### src/rtl/uart_pkg.sv
// Shared UART definitions: FSM state encoding, frame geometry and default bit timing.
// Pure constants and types; no latency or flow control of its own.
package uart_pkg;

    typedef enum logic [1:0] {
        IDLE  = 2'd0,
        START = 2'd1,
        DATA  = 2'd2,
        STOP  = 2'd3
    } state_t;

    localparam int DATA_BITS           = 8;
    localparam int DEFAULT_CLK_PER_BIT = 435;
    localparam int DEFAULT_FIFO_DEPTH  = 4;

endpackage

### src/rtl/uart_tx_fifo.sv
// Synchronous FIFO for transmit bytes; read data is the head entry, valid whenever not empty.
// Backpressure: full blocks pushes even when a pop happens on the same edge; pop while empty is ignored.
module uart_tx_fifo #(
    parameter int WIDTH = 8,
    parameter int DEPTH = 4
) (
    input  logic                     clk,
    input  logic                     rst_n,
    input  logic                     push,
    input  logic [WIDTH-1:0]         push_dat,
    input  logic                     pop,
    output logic [WIDTH-1:0]         pop_dat,
    output logic                     full,
    output logic                     empty,
    output logic [$clog2(DEPTH):0]   count
);

    localparam int AW = $clog2(DEPTH);
    localparam int CW = AW + 1;

    logic [WIDTH-1:0] mem_q [DEPTH];
    logic [AW-1:0]    wr_ptr_q, wr_ptr_d;
    logic [AW-1:0]    rd_ptr_q, rd_ptr_d;
    logic [CW-1:0]    count_q,  count_d;
    logic             push_ok;
    logic             pop_ok;

    assign full    = (count_q == CW'(DEPTH));
    assign empty   = (count_q == '0);
    assign count   = count_q;
    assign pop_dat = mem_q[rd_ptr_q];

    // Full is judged on the registered count, so a same-cycle pop never frees a slot for the push.
    always_comb begin
        push_ok  = push && !full;
        pop_ok   = pop && !empty;
        wr_ptr_d = wr_ptr_q + AW'(push_ok);
        rd_ptr_d = rd_ptr_q + AW'(pop_ok);
        count_d  = count_q + CW'(push_ok) - CW'(pop_ok);
    end

    always_ff @(posedge clk or negedge rst_n) begin
        if (!rst_n) begin
            wr_ptr_q <= '0;
            rd_ptr_q <= '0;
            count_q  <= '0;
        end else begin
            wr_ptr_q <= wr_ptr_d;
            rd_ptr_q <= rd_ptr_d;
            count_q  <= count_d;
        end
    end

    always_ff @(posedge clk) begin
        if (push_ok) begin
            mem_q[wr_ptr_q] <= push_dat;
        end
    end

endmodule

### src/rtl/uart_tx.sv
// Buffered 8N1 UART transmitter; tx falls one clock after a byte lands in an idle, empty buffer.
// Backpressure: ready is the buffer's registered not-full flag; frames follow each other with no idle gap.
module uart_tx
    import uart_pkg::*;
#(
    parameter int CLK_PER_BIT = DEFAULT_CLK_PER_BIT,
    parameter int FIFO_DEPTH  = DEFAULT_FIFO_DEPTH
) (
    input  logic       clk,
    input  logic       rst_n,
    input  logic [7:0] data,
    input  logic       valid,
    output logic       ready,
    output logic       tx,
    output logic       busy
);

    localparam int                 CW       = $clog2(CLK_PER_BIT);
    localparam logic [CW-1:0]      CNT_LAST = CW'(CLK_PER_BIT - 1);
    localparam logic [2:0]         BIT_LAST = 3'(DATA_BITS - 1);
    localparam int                 FCW      = $clog2(FIFO_DEPTH) + 1;

    state_t                state_q,   state_d;
    logic [CW-1:0]         cnt_q,     cnt_d;
    logic [2:0]            bit_idx_q, bit_idx_d;
    logic [DATA_BITS-1:0]  shift_q,   shift_d;
    logic                  tx_q,      tx_d;

    logic                  fifo_pop;
    logic [DATA_BITS-1:0]  fifo_dat;
    logic                  fifo_full;
    logic                  fifo_empty;
    logic [FCW-1:0]        fifo_count;
    logic                  bit_end;

    uart_tx_fifo #(
        .WIDTH (DATA_BITS),
        .DEPTH (FIFO_DEPTH)
    ) u_fifo (
        .clk      (clk),
        .rst_n    (rst_n),
        .push     (valid),
        .push_dat (data),
        .pop      (fifo_pop),
        .pop_dat  (fifo_dat),
        .full     (fifo_full),
        .empty    (fifo_empty),
        .count    (fifo_count)
    );

    assign ready = !fifo_full;
    assign tx    = tx_q;
    assign busy  = (state_q != IDLE) || (fifo_count != '0);

    always_comb begin
        state_d   = state_q;
        cnt_d     = cnt_q;
        bit_idx_d = bit_idx_q;
        shift_d   = shift_q;
        tx_d      = tx_q;
        fifo_pop  = 1'b0;
        bit_end   = (cnt_q == CNT_LAST);

        // A new frame is loaded from IDLE at once, or from the final stop-bit cycle to keep frames gapless.
        if (!fifo_empty && ((state_q == IDLE) || ((state_q == STOP) && bit_end))) begin
            fifo_pop  = 1'b1;
            shift_d   = fifo_dat;
            bit_idx_d = '0;
            cnt_d     = '0;
            state_d   = START;
            tx_d      = 1'b0;
        end else begin
            case (state_q)
                IDLE: begin
                    cnt_d = '0;
                    tx_d  = 1'b1;
                end
                START: begin
                    if (bit_end) begin
                        cnt_d   = '0;
                        state_d = DATA;
                        tx_d    = shift_q[0];
                    end else begin
                        cnt_d = cnt_q + CW'(1);
                    end
                end
                DATA: begin
                    if (bit_end) begin
                        cnt_d = '0;
                        if (bit_idx_q == BIT_LAST) begin
                            state_d = STOP;
                            tx_d    = 1'b1;
                        end else begin
                            bit_idx_d = bit_idx_q + 3'd1;
                            tx_d      = shift_q[bit_idx_d];
                        end
                    end else begin
                        cnt_d = cnt_q + CW'(1);
                    end
                end
                STOP: begin
                    tx_d = 1'b1;
                    if (bit_end) begin
                        cnt_d   = '0;
                        state_d = IDLE;
                    end else begin
                        cnt_d = cnt_q + CW'(1);
                    end
                end
                default: begin
                    state_d = IDLE;
                    cnt_d   = '0;
                    tx_d    = 1'b1;
                end
            endcase
        end
    end

    always_ff @(posedge clk or negedge rst_n) begin
        if (!rst_n) begin
            state_q   <= IDLE;
            cnt_q     <= '0;
            bit_idx_q <= '0;
            shift_q   <= '0;
            tx_q      <= 1'b1;
        end else begin
            state_q   <= state_d;
            cnt_q     <= cnt_d;
            bit_idx_q <= bit_idx_d;
            shift_q   <= shift_d;
            tx_q      <= tx_d;
        end
    end

endmodule
### config.mk
export PLATFORM = ihp-sg13g2
export DESIGN_NAME = uart_tx
export DESIGN_NICKNAME = d
export VERILOG_FILES = /design/src/rtl/uart_pkg.sv /design/src/rtl/uart_tx_fifo.sv /design/src/rtl/uart_tx.sv
export SDC_FILE = /design/constraint.sdc
export NUM_CORES = 1
export LEC_CHECK = 0
export BUFFER_PORTS_ARGS = -buffer_cell sg13g2_buf_2
export CORE_ASPECT_RATIO = 0.5
export CORE_MARGIN = 20
export CORE_UTILIZATION = 50
export DETAILED_ROUTE_END_ITERATION = 12
export PLACE_DENSITY = 0.7
export SLEW_MARGIN = 25
export SYNTH_ARGS = -nofsm -noshare
export SYNTH_HDL_FRONTEND = slang
export SYNTH_SLANG_ARGS = --single-unit
### constraint.sdc
create_clock -name clk -period 2.15 [get_ports clk]
set_clock_uncertainty 0.2 [all_clocks]
set_input_delay 0.43 -clock clk [delete_from_list [all_inputs] [get_ports clk]]
set_output_delay 0.43 -clock clk [all_outputs]
set_load 0.03 [all_outputs]
==> flow_metrics.tcl, run 1 <==
set metrics [dict create \
    drv_fanout 1 \
    switchingPower_mw 1.01 \
    drv_slew 0 \
    avgViaCountPerCell 6.14 \
    layout_common_cells "62 x dfrbpq_1, 39 x mux2_1, 32 x tiehi, 16 x nor2_1, 16 x buf_16" \
    hpwl_mm 5.11 \
    period_share 0.834 \
    final_nets 297 \
    slowest_delay_ps 250 \
    worstPathMaxFanout 8 \
    synth_cell_types 34 \
    ir_drop_mv 4.84 \
    dpl_cell_area_sq_um 5590 \
    synth-seq-cells 62 \
    hold_slack_ps 87.0 \
    final_common_cell "dfrbpq_1" \
    worstPathArrival_ps 1760 \
    drt_iter0_drc 93 \
    power_frac_clock 0.304 \
    cts_resized 0 \
    cts_root_buffer "buf_8" \
    grt.total_usage 0.0543 \
    crit_family "simple AND/OR/NAND/NOR gates" \
    die_y_um 113 \
    die-area_sq_um 20800 \
    grt_max_degree 17 \
    cts_tree "built" \
    wire_per_inst_um 25.5 \
    critical_path_required_ps 2120 \
    clk_pin_slew_ps 30 \
    tns_ps 0 \
    drt_first_pass_iters 4 \
    cts_setup_buffers 0 \
    antenna_found_initial 0 \
    maxSlewHeadroom 0.703 \
    ctsHoldBuffers 0 \
    wl_metal3_mm 3.54 \
    io_pins 14 \
    maxCapViolCount 0 \
    worstSkewPairLatency_ps 290 \
    p_per_area_nw_per_um2 788 \
    end_kind "register" \
    antenna_cells 0 \
    worst_setup_path_start_kind "register" \
    core_sq_um 9860 \
    fmax_mhz 558 \
    tightest_slew_ps 746 \
    ff_latch_area_sq_um 3040 \
    worstSetupPathType "register to register" \
    report.final.hold_viol_count 0 \
    vias 1755 \
    fill_cells 432 \
    cts_buffer_depth 2 \
    rsz0062_at_grt "no" \
    grt_pass1_vias 1956 \
    place_congestion 0.472 \
    drc 0 \
    synth_warnings 1 \
    fp.dieW_um 185 \
    setup_violations 0 \
    synth_cells 223 \
    intPower_mw 4.00 \
    p_seq_frac 0.497 \
    cts_max_level 4 \
    finalWirelength_mm 7.28 \
    p_leak_nw 275 \
    crit_chain "nand3_1, nor4_2, a21oi_2, nor2_2, buf_1, mux2_2" \
    rows 18 \
    status "finished, violations left" \
    nWellTaps 0 \
    multi_input_area_sq_um 2110 \
    design_area_sq_um 6350 \
    port_buffers 13 \
    topRoutingLayerUsed "Metal4" \
    path_buf_inv 1 \
    synth_area_sq_um 5270 \
    synth.avg_cell_area_sq_um 23.6 \
    wl_metal2_mm 3.68 \
    p_comb_frac 0.199 \
    slowest_stage "buf_1" \
    min_period_ps 1790 \
    grt_pass1_wl_mm 12.4 \
    yosysSeqAreaShare 0.577 \
    overflow 0 \
    wl_metal4_um 57 \
    clock_sinks 62 \
    start_util 0.534 \
    violations "max-fanout violations" \
    ant_nets 0 \
    drive_gt1_frac 0.157 \
    min_path_type "register to register" \
    power.share.switching 0.202 \
    numCtsBuffers 17 \
    area_growth_pct 20.6 \
]
[power groups by stage]
stage	registers, mW	clock network [mW]	logic (mW)
6_report	2.49	1.52	0.996
4_1_cts	2.49	1.54	1.00
5_1_grt	2.54	1.61	1.08
3_3_place_gp	2.49	0	0.971
2_1_floorplan	2.40	0	0.869
3_5_place_dp	2.50	0	0.990
[metal layers]
layer   vias to the layer above  global-route usage
Metal5                        -                   0
Metal4                        0                   0
Metal3                       16              0.0959
Metal2                      797               0.124
Metal1                      942                   -
[stage by stage]
stage,instances,power (mW),util,worst slack [ps]
3_3_place_gp,267,3.46,0.567,378
6_report,286,5.01,0.644,357
4_1_cts,286,5.04,0.644,338
5_1_grt,286,5.23,0.644,228
2_1_floorplan,254,3.27,-,755
3_5_place_dp,267,3.49,0.567,358
[cells in the mapped netlist (all sizes together)]
| cell type | n | area (sq um) |
|---|---|---|
| buf | 9 | 83.5 |
| or2 | 4 | 38.1 |
| o21ai | 7 | 63.5 |
| nand2 | 11 | 79.8 |
| a21oi | 5 | 50.8 |
| xnor2 | 8 | 116 |
| and2 | 3 | 27.2 |
| nor2 | 17 | 127 |
| a22oi | 1 | 10.8 |
| mux2 | 44 | 807 |
| nor4 | 2 | 32.7 |
| inv | 5 | 27.2 |
| tiehi | 1 | 7.26 |
| nand3 | 5 | 45.4 |
| nor2b | 6 | 54.4 |
| dfrbpq | 62 | 3040 |
| or4 | 1 | 16.3 |
| xor2 | 7 | 102 |
| and4 | 4 | 61.7 |
| and3 | 1 | 12.7 |
| nor3 | 5 | 52.6 |
| nand2b | 3 | 38.1 |
| nand4 | 3 | 32.7 |
| mux4 | 9 | 343 |
[cell families after synthesis]
family	synth area share
AOI/OAI and AO/OA	0.0238
xor gates and xnor gates	0.0413
buffers and inverters	0.0210
DFF	0.577
muxes	0.218
other	0.00138
and+or+nand+nor	0.117
[worst paths after layout]
kind | slack (ps) | startpoint | depth (start not counted) | end
max in group asynchronous | 1290 | rst_n | 2 | shift_q[1]$_DFFE_PN0P_
hold / removal | 90 | u_fifo.rd_ptr_q[1]$_DFF_PN0_ | 1 | u_fifo.rd_ptr_q[1]$_DFF_PN0_
setup reg to reg | 360 | cnt_q[4]$_DFF_PN0_ | 6 | shift_q[2]$_DFFE_PN0P_
min in group asynchronous | 180 | rst_n | 1 | u_fifo.wr_ptr_q[0]$_DFF_PN0_
setup / recovery | 360 | cnt_q[4]$_DFF_PN0_ | 6 | shift_q[2]$_DFFE_PN0P_
hold reg to reg | 90 | u_fifo.rd_ptr_q[1]$_DFF_PN0_ | 1 | u_fifo.rd_ptr_q[1]$_DFF_PN0_
[state kept, by name, summed over array words and instances, names as in the netlist]
| register | count |
|---|---|
| u_fifo.mem_q | 32 |
| cnt_q | 9 |
| shift_q | 8 |
| bit_idx_q | 3 |
| u_fifo.count | 3 |
| state_q | 2 |
| u_fifo.rd_ptr_q | 2 |
| u_fifo.wr_ptr_q | 2 |
| tx | 1 |
[cell type report]
type	count	share of cell area
timing repair buffer	22	0.0288
sequential	62	0.478
inverter	5	0.00428
clock inverter	2	0.00171
tie	32	0.0366
clock buffer	17	0.118
multi-input combinational	146	0.332
No activity file was read; power rests on OpenSTA's default activity.
==> run 2: changes to the inputs <==
- PLACE_DENSITY: 0.7 -> 0.72
- clock period: 2.15 -> 1.5 ns (I/O delays scaled with it)
==> run 2 against run 1 <==
Compared with the run above:
- the flow still finishes with violations (max-fanout violations)
- first-iteration DRC count fell by 31%
- worst setup slack got worse by 280 ps
- core utilization rose by 2.0 points
- combinational power rose by 55%
- die area did not move
- critical path depth fell by 2
- non-clock buffer count rose by 16
- sequential power rose by 42%
- hold slack got worse by 64 ps
- count of clock-buffer cells in the layout did not move
- final cell count rose by 5.6%
- largest cell class unchanged
==> flow_metrics.tcl, run 2 (synthesis gave the netlist of run 1 again) <==
set metrics [dict create \
    critical_path_required_ps 1000 \
    drv_slew 0 \
    fp.dieW_um 185 \
    grt_max_degree 17 \
    report.final.hold_viol_count 0 \
    slowest_stage "dfrbpq_1" \
    port_buffers 13 \
    setup_slack_ps 78.0 \
    whs_path_depth 2 \
    endpoint "busy" \
    r2r-end "shift_q[2]$_DFFE_PN0P_" \
    largest_reg_flops 32 \
    regMostFlops "u_fifo.mem_q" \
    p_per_area_nw_per_um2 1110 \
    place_ws_ps 48.9 \
    hold_slack_ps 22.6 \
    period_share 0.948 \
    grt_pass1_wl_mm 12.0 \
    finalWirelength_mm 7.32 \
    drc 0 \
    crit_chain "nor2_2, buf_2, nand2_1, buf_2" \
    hpwl_mm 5.18 \
    worstSkewPairLatency_ps 290 \
    antenna_cells 0 \
    place_congestion 0.482 \
    cts_root_buffer "buf_8" \
    startpoint "state_q[1]$_DFFE_PN0P_" \
    drt_iter0_drc 64 \
    core_sq_um 9860 \
    status "finished, violations left" \
    drv_fanout 1 \
    layout_common_cells "62 x dfrbpq_1, 39 x mux2_1, 32 x tiehi, 17 x buf_2, 16 x buf_16" \
    clock_sinks 62 \
    io_pins 14 \
    cpMostUsedCell "buf_2" \
    grt.total_usage 0.0538 \
    final_common_cell "dfrbpq_1" \
    cts_tree "built" \
    path_buf_inv 2 \
    end_kind "output port" \
    drt_first_pass_iters 4 \
    reg_top3 "u_fifo.mem_q: 32 flops, cnt_q: 9 flops, shift_q: 8 flops" \
    violations "max-fanout violations" \
    maxSlewHeadroom 0.893 \
    clk_pin_slew_ps 30 \
    antenna_found_initial 0 \
    fmax_mhz 703 \
    die-area_sq_um 20800 \
    start_util 0.534 \
    r2r_slack_ps 120 \
    reg2reg_depth 6 \
    die_y_um 113 \
    slowest_delay_ps 240 \
    p_leak_nw 264 \
    worst_setup_path_start_kind "register" \
    maxCapViolCount 0 \
    ant_nets 0 \
    area_growth_pct 24.3 \
    cts_max_level 4 \
    tightest_slew_ps 267 \
    worstPathMaxFanout 8 \
    crit_family "flip-flops" \
    power.total_mw 7.24 \
    path_depth 4 \
    tns_ps 0 \
    ir_drop_mv 9.22 \
    grt_pass1_vias 1989 \
    overflow 0 \
    numCtsBuffers 17 \
    rows 18 \
    avgViaCountPerCell 6.02 \
    vias 1818 \
    min_period_ps 1420 \
    r2r-start "cnt_q[4]$_DFF_PN0_" \
    nWellTaps 0 \
    min_path_type "primary input to register" \
    worstSetupPathType "register to output port" \
    wire_per_inst_um 24.2 \
    drive_gt1_frac 0.182 \
    setup_violations 0 \
    final_nets 313 \
    cts_buffer_depth 2 \
    worstPathArrival_ps 920 \
]
==> run 2: changes by cell type in the layout (fill, tap and decap cells not counted), sizes merged <==
cell / before / now
buf: 39 / 52
dlygate4sd3: 0 / 3
==> run 2: final cells by class <==
cell class | count | area [sq um]
Clock buffer | 17 | 749
Clock inverter | 2 | 10.9
Fill cell | 424 | 3310
Inverter | 5 | 27.2
Multi-Input combinational cell | 146 | 2130
Sequential cell | 62 | 3040
Tie cell | 32 | 232
Timing Repair Buffer | 38 | 365
==> run 2: how the worst min path moves through the flow <==
stage | startpoint | endpoint | slack (ps)
6_report | data[0] | u_fifo.mem_q[3][0]$_DFFE_PP_ | 20
5_1_grt | data[1] | u_fifo.mem_q[0][1]$_DFFE_PP_ | 3
4_1_cts | data[2] | u_fifo.mem_q[2][2]$_DFFE_PP_ | 0.4
3_5_place_dp | u_fifo.mem_q[3][6]$_DFFE_PP_ | u_fifo.mem_q[3][6]$_DFFE_PP_ | 110
3_3_place_gp | shift_q[3]$_DFFE_PN0P_ | shift_q[3]$_DFFE_PN0P_ | 110
2_1_floorplan | cnt_q[0]$_DFF_PN0_ | cnt_q[0]$_DFF_PN0_ | 90
==> run 2: per-stage QoR <==
stage	instance area (sq um)	cells	utilization
final	6550	302	0.664
after global routing	6550	302	0.664
after CTS	6460	295	0.655
after detailed placement	5690	276	0.577
after global placement	5690	276	0.577
after floorplan	5490	254	-
==> run 2: layer usage <==
layer,part of all wire,wire [um],track usage,up-vias
Metal5,0,0,0,-
Metal4,0.011,80,0,0
Metal3,0.47,3410,0.0871,22
Metal2,0.52,3830,0.134,820
Metal1,-,-,-,976
==> run 2: power by group <==
group | internal, mW | total (mW) | switching [mW]
clock | 1.60 | 2.17 | 0.574
sequential | 3.22 | 3.53 | 0.312
combinational | 0.977 | 1.54 | 0.560
==> run 2: repair_timing <==
action | in CTS | in global routing
resized for setup | 2 | 2
setup buffers | 0 | 4
endpoints found under the setup margin | 1 | 7
endpoints found under the hold margin | 0 | 6
pin swaps | 0 | 2
hold buffers | 0 | 3
==> run 3: changes to the inputs <==
- CTS_BUF_LIST: default -> sg13g2_buf_8
==> run 3 against run 2 <==
Compared with the run above:
- hold slack improved by 69 ps
- combinational power about the same
- sequential cell count stayed put
- largest power group unchanged
- clock power shrank 42%
- highest routed layer unchanged
- the run still ends with max-fanout violations unresolved
- largest cell class unchanged
- final area is 6.3% lower
- final cell count shrank 1.3%
- core utilization fell by 4.2 points
- critical path depth unchanged
==> flow_metrics.tcl, run 3 (synthesis gave the netlist of run 1 again) <==
set metrics [dict create \
    status "finished, violations left" \
    violations "max-fanout violations" \
    end_kind "output port" \
    p_seq_frac 0.559 \
    multi_input_area_sq_um 2120 \
    die_y_um 113 \
    switchingPower_mw 1.29 \
    grt_pass1_vias 1981 \
    drv_fanout 1 \
    antenna_cells 0 \
    overflow 0 \
    core_sq_um 9860 \
    fill_cells 458 \
    tns_ps 0 \
    nWellTaps 0 \
    largest_reg_flops 32 \
    report.final.hold_viol_count 0 \
    hpwl_mm 5.18 \
    antenna_found_initial 0 \
    worst_setup_path_start_kind "register" \
    grt_pass1_wl_mm 11.9 \
    reg_top3 "u_fifo.mem_q: 32 flops, cnt_q: 9 flops, shift_q: 8 flops" \
    numCtsBuffers 17 \
    start_util 0.534 \
    place_congestion 0.482 \
    ir_drop_mv 9.01 \
    power.total_mw 6.31 \
    drv_slew 0 \
    grt_max_degree 17 \
    drive_gt1_frac 0.178 \
    drc 0 \
    grt.total_usage 0.0526 \
    cts_max_level 4 \
    worstSetupPathType "register to output port" \
    worstPathMaxFanout 7 \
    final_common_cell "dfrbpq_1" \
    clk_pin_slew_ps 30 \
    p_leak_nw 277 \
    finalWirelength_mm 7.20 \
    cts_tree "built" \
    rows 18 \
    drt_first_pass_iters 4 \
    setup_violations 0 \
    p_per_area_nw_per_um2 1030 \
    cts_buffer_depth 2 \
    worstPathArrival_ps 880 \
    cts_root_buffer "buf_8" \
    rsz0062_at_grt "no" \
    critical_path_required_ps 1000 \
    period_share 0.922 \
    final_nets 309 \
    fmax_mhz 723 \
    avgViaCountPerCell 6.04 \
    regMostFlops "u_fifo.mem_q" \
    layout_common_cells "62 x dfrbpq_1, 39 x mux2_1, 32 x tiehi, 18 x buf_8, 17 x buf_2" \
    min_period_ps 1380 \
    power_frac_clock 0.200 \
    p_comb_frac 0.240 \
    io_pins 14 \
    min_path_type "primary input to register" \
    wire_per_inst_um 24.2 \
    ff_latch_area_sq_um 3040 \
    drt_iter0_drc 68 \
    ant_nets 0 \
    vias 1801 \
    power.share.switching 0.205 \
    worstSkewPairLatency_ps 220 \
    clock_sinks 62 \
    area_growth_pct 16.5 \
    fp.dieW_um 185 \
    die-area_sq_um 20800 \
    ctsHoldBuffers 0 \
    intPower_mw 5.01 \
    port_buffers 13 \
    tightest_slew_ps 252 \
    maxCapViolCount 0 \
    maxSlewHeadroom 0.900 \
]
==> run 3: worst paths after layout <==
path / startpoint / slack (ps) / depth (start not counted) / endpoint
max: state_q[0]$_DFFE_PN0P_ / 120 / 4 / busy
min: data[0] / 90 / 2 / u_fifo.mem_q[3][0]$_DFFE_PP_
max reg2reg: cnt_q[4]$_DFF_PN0_ / 120 / 6 / shift_q[2]$_DFFE_PN0P_
min reg2reg: u_fifo.mem_q[1][3]$_DFFE_PP_ / 110 / 1 / u_fifo.mem_q[1][3]$_DFFE_PP_
max in group asynchronous: rst_n / 690 / 2 / shift_q[2]$_DFFE_PN0P_
min in group asynchronous: rst_n / 120 / 1 / cnt_q[7]$_DFF_PN0_
==> run 3: critical path, cell delays in order, from the launching register on <==
cell and delay [ps]:
dfrbpq_1 230, nor2_1 120, buf_2 130, nand2_1 60, buf_2 120
==> run 3: final cells by class <==
type | instances | share of cell area
Clock buffer | 17 | 0.0653
Clock inverter | 2 | 0.00177
Inverter | 5 | 0.00444
Multi-Input combinational cell | 146 | 0.345
Sequential cell | 62 | 0.495
Tie cell | 32 | 0.0378
Timing Repair Buffer | 34 | 0.0503
==> run 3: metal layers <==
| metal | track usage | vias up | routed length (um) |
|---|---|---|---|
| Metal2 | 0.124 | 817 | 3710 |
| Metal3 | 0.0903 | 19 | 3420 |
| Metal1 | - | 965 | - |
| Metal5 | 0 | - | 0 |
| Metal4 | 0 | 0 | 61 |
==> run 3: repair_timing <==
item,in CTS,in global routing
endpoints found under the setup margin,1,6
pin swaps,0,1
setup buffers,0,3
gates resized for setup,1,1
==> run 3: through the flow <==
stage / cell area (sq um) / setup slack (ps) / hold WS (ps) / util / cells
2_1_floorplan: 5490 / 105 / 91.4 / - / 254
3_3_place_gp: 5690 / 94.7 / 108 / 0.577 / 276
3_5_place_dp: 5690 / 48.9 / 111 / 0.577 / 276
4_1_cts: 6110 / 39.0 / 75.7 / 0.620 / 295
5_1_grt: 6140 / 13.5 / 65.3 / 0.622 / 298
6_report: 6140 / 117 / 91.2 / 0.622 / 298
==> run 3: power groups by stage <==
stage / logic (mW) / registers, mW / clock network, mW
3_3_place_gp: 1.48 / 3.53 / 0
5_1_grt: 1.64 / 3.60 / 1.35
2_1_floorplan: 1.25 / 3.44 / 0
4_1_cts: 1.51 / 3.54 / 1.29
6_report: 1.51 / 3.53 / 1.26
3_5_place_dp: 1.50 / 3.55 / 0
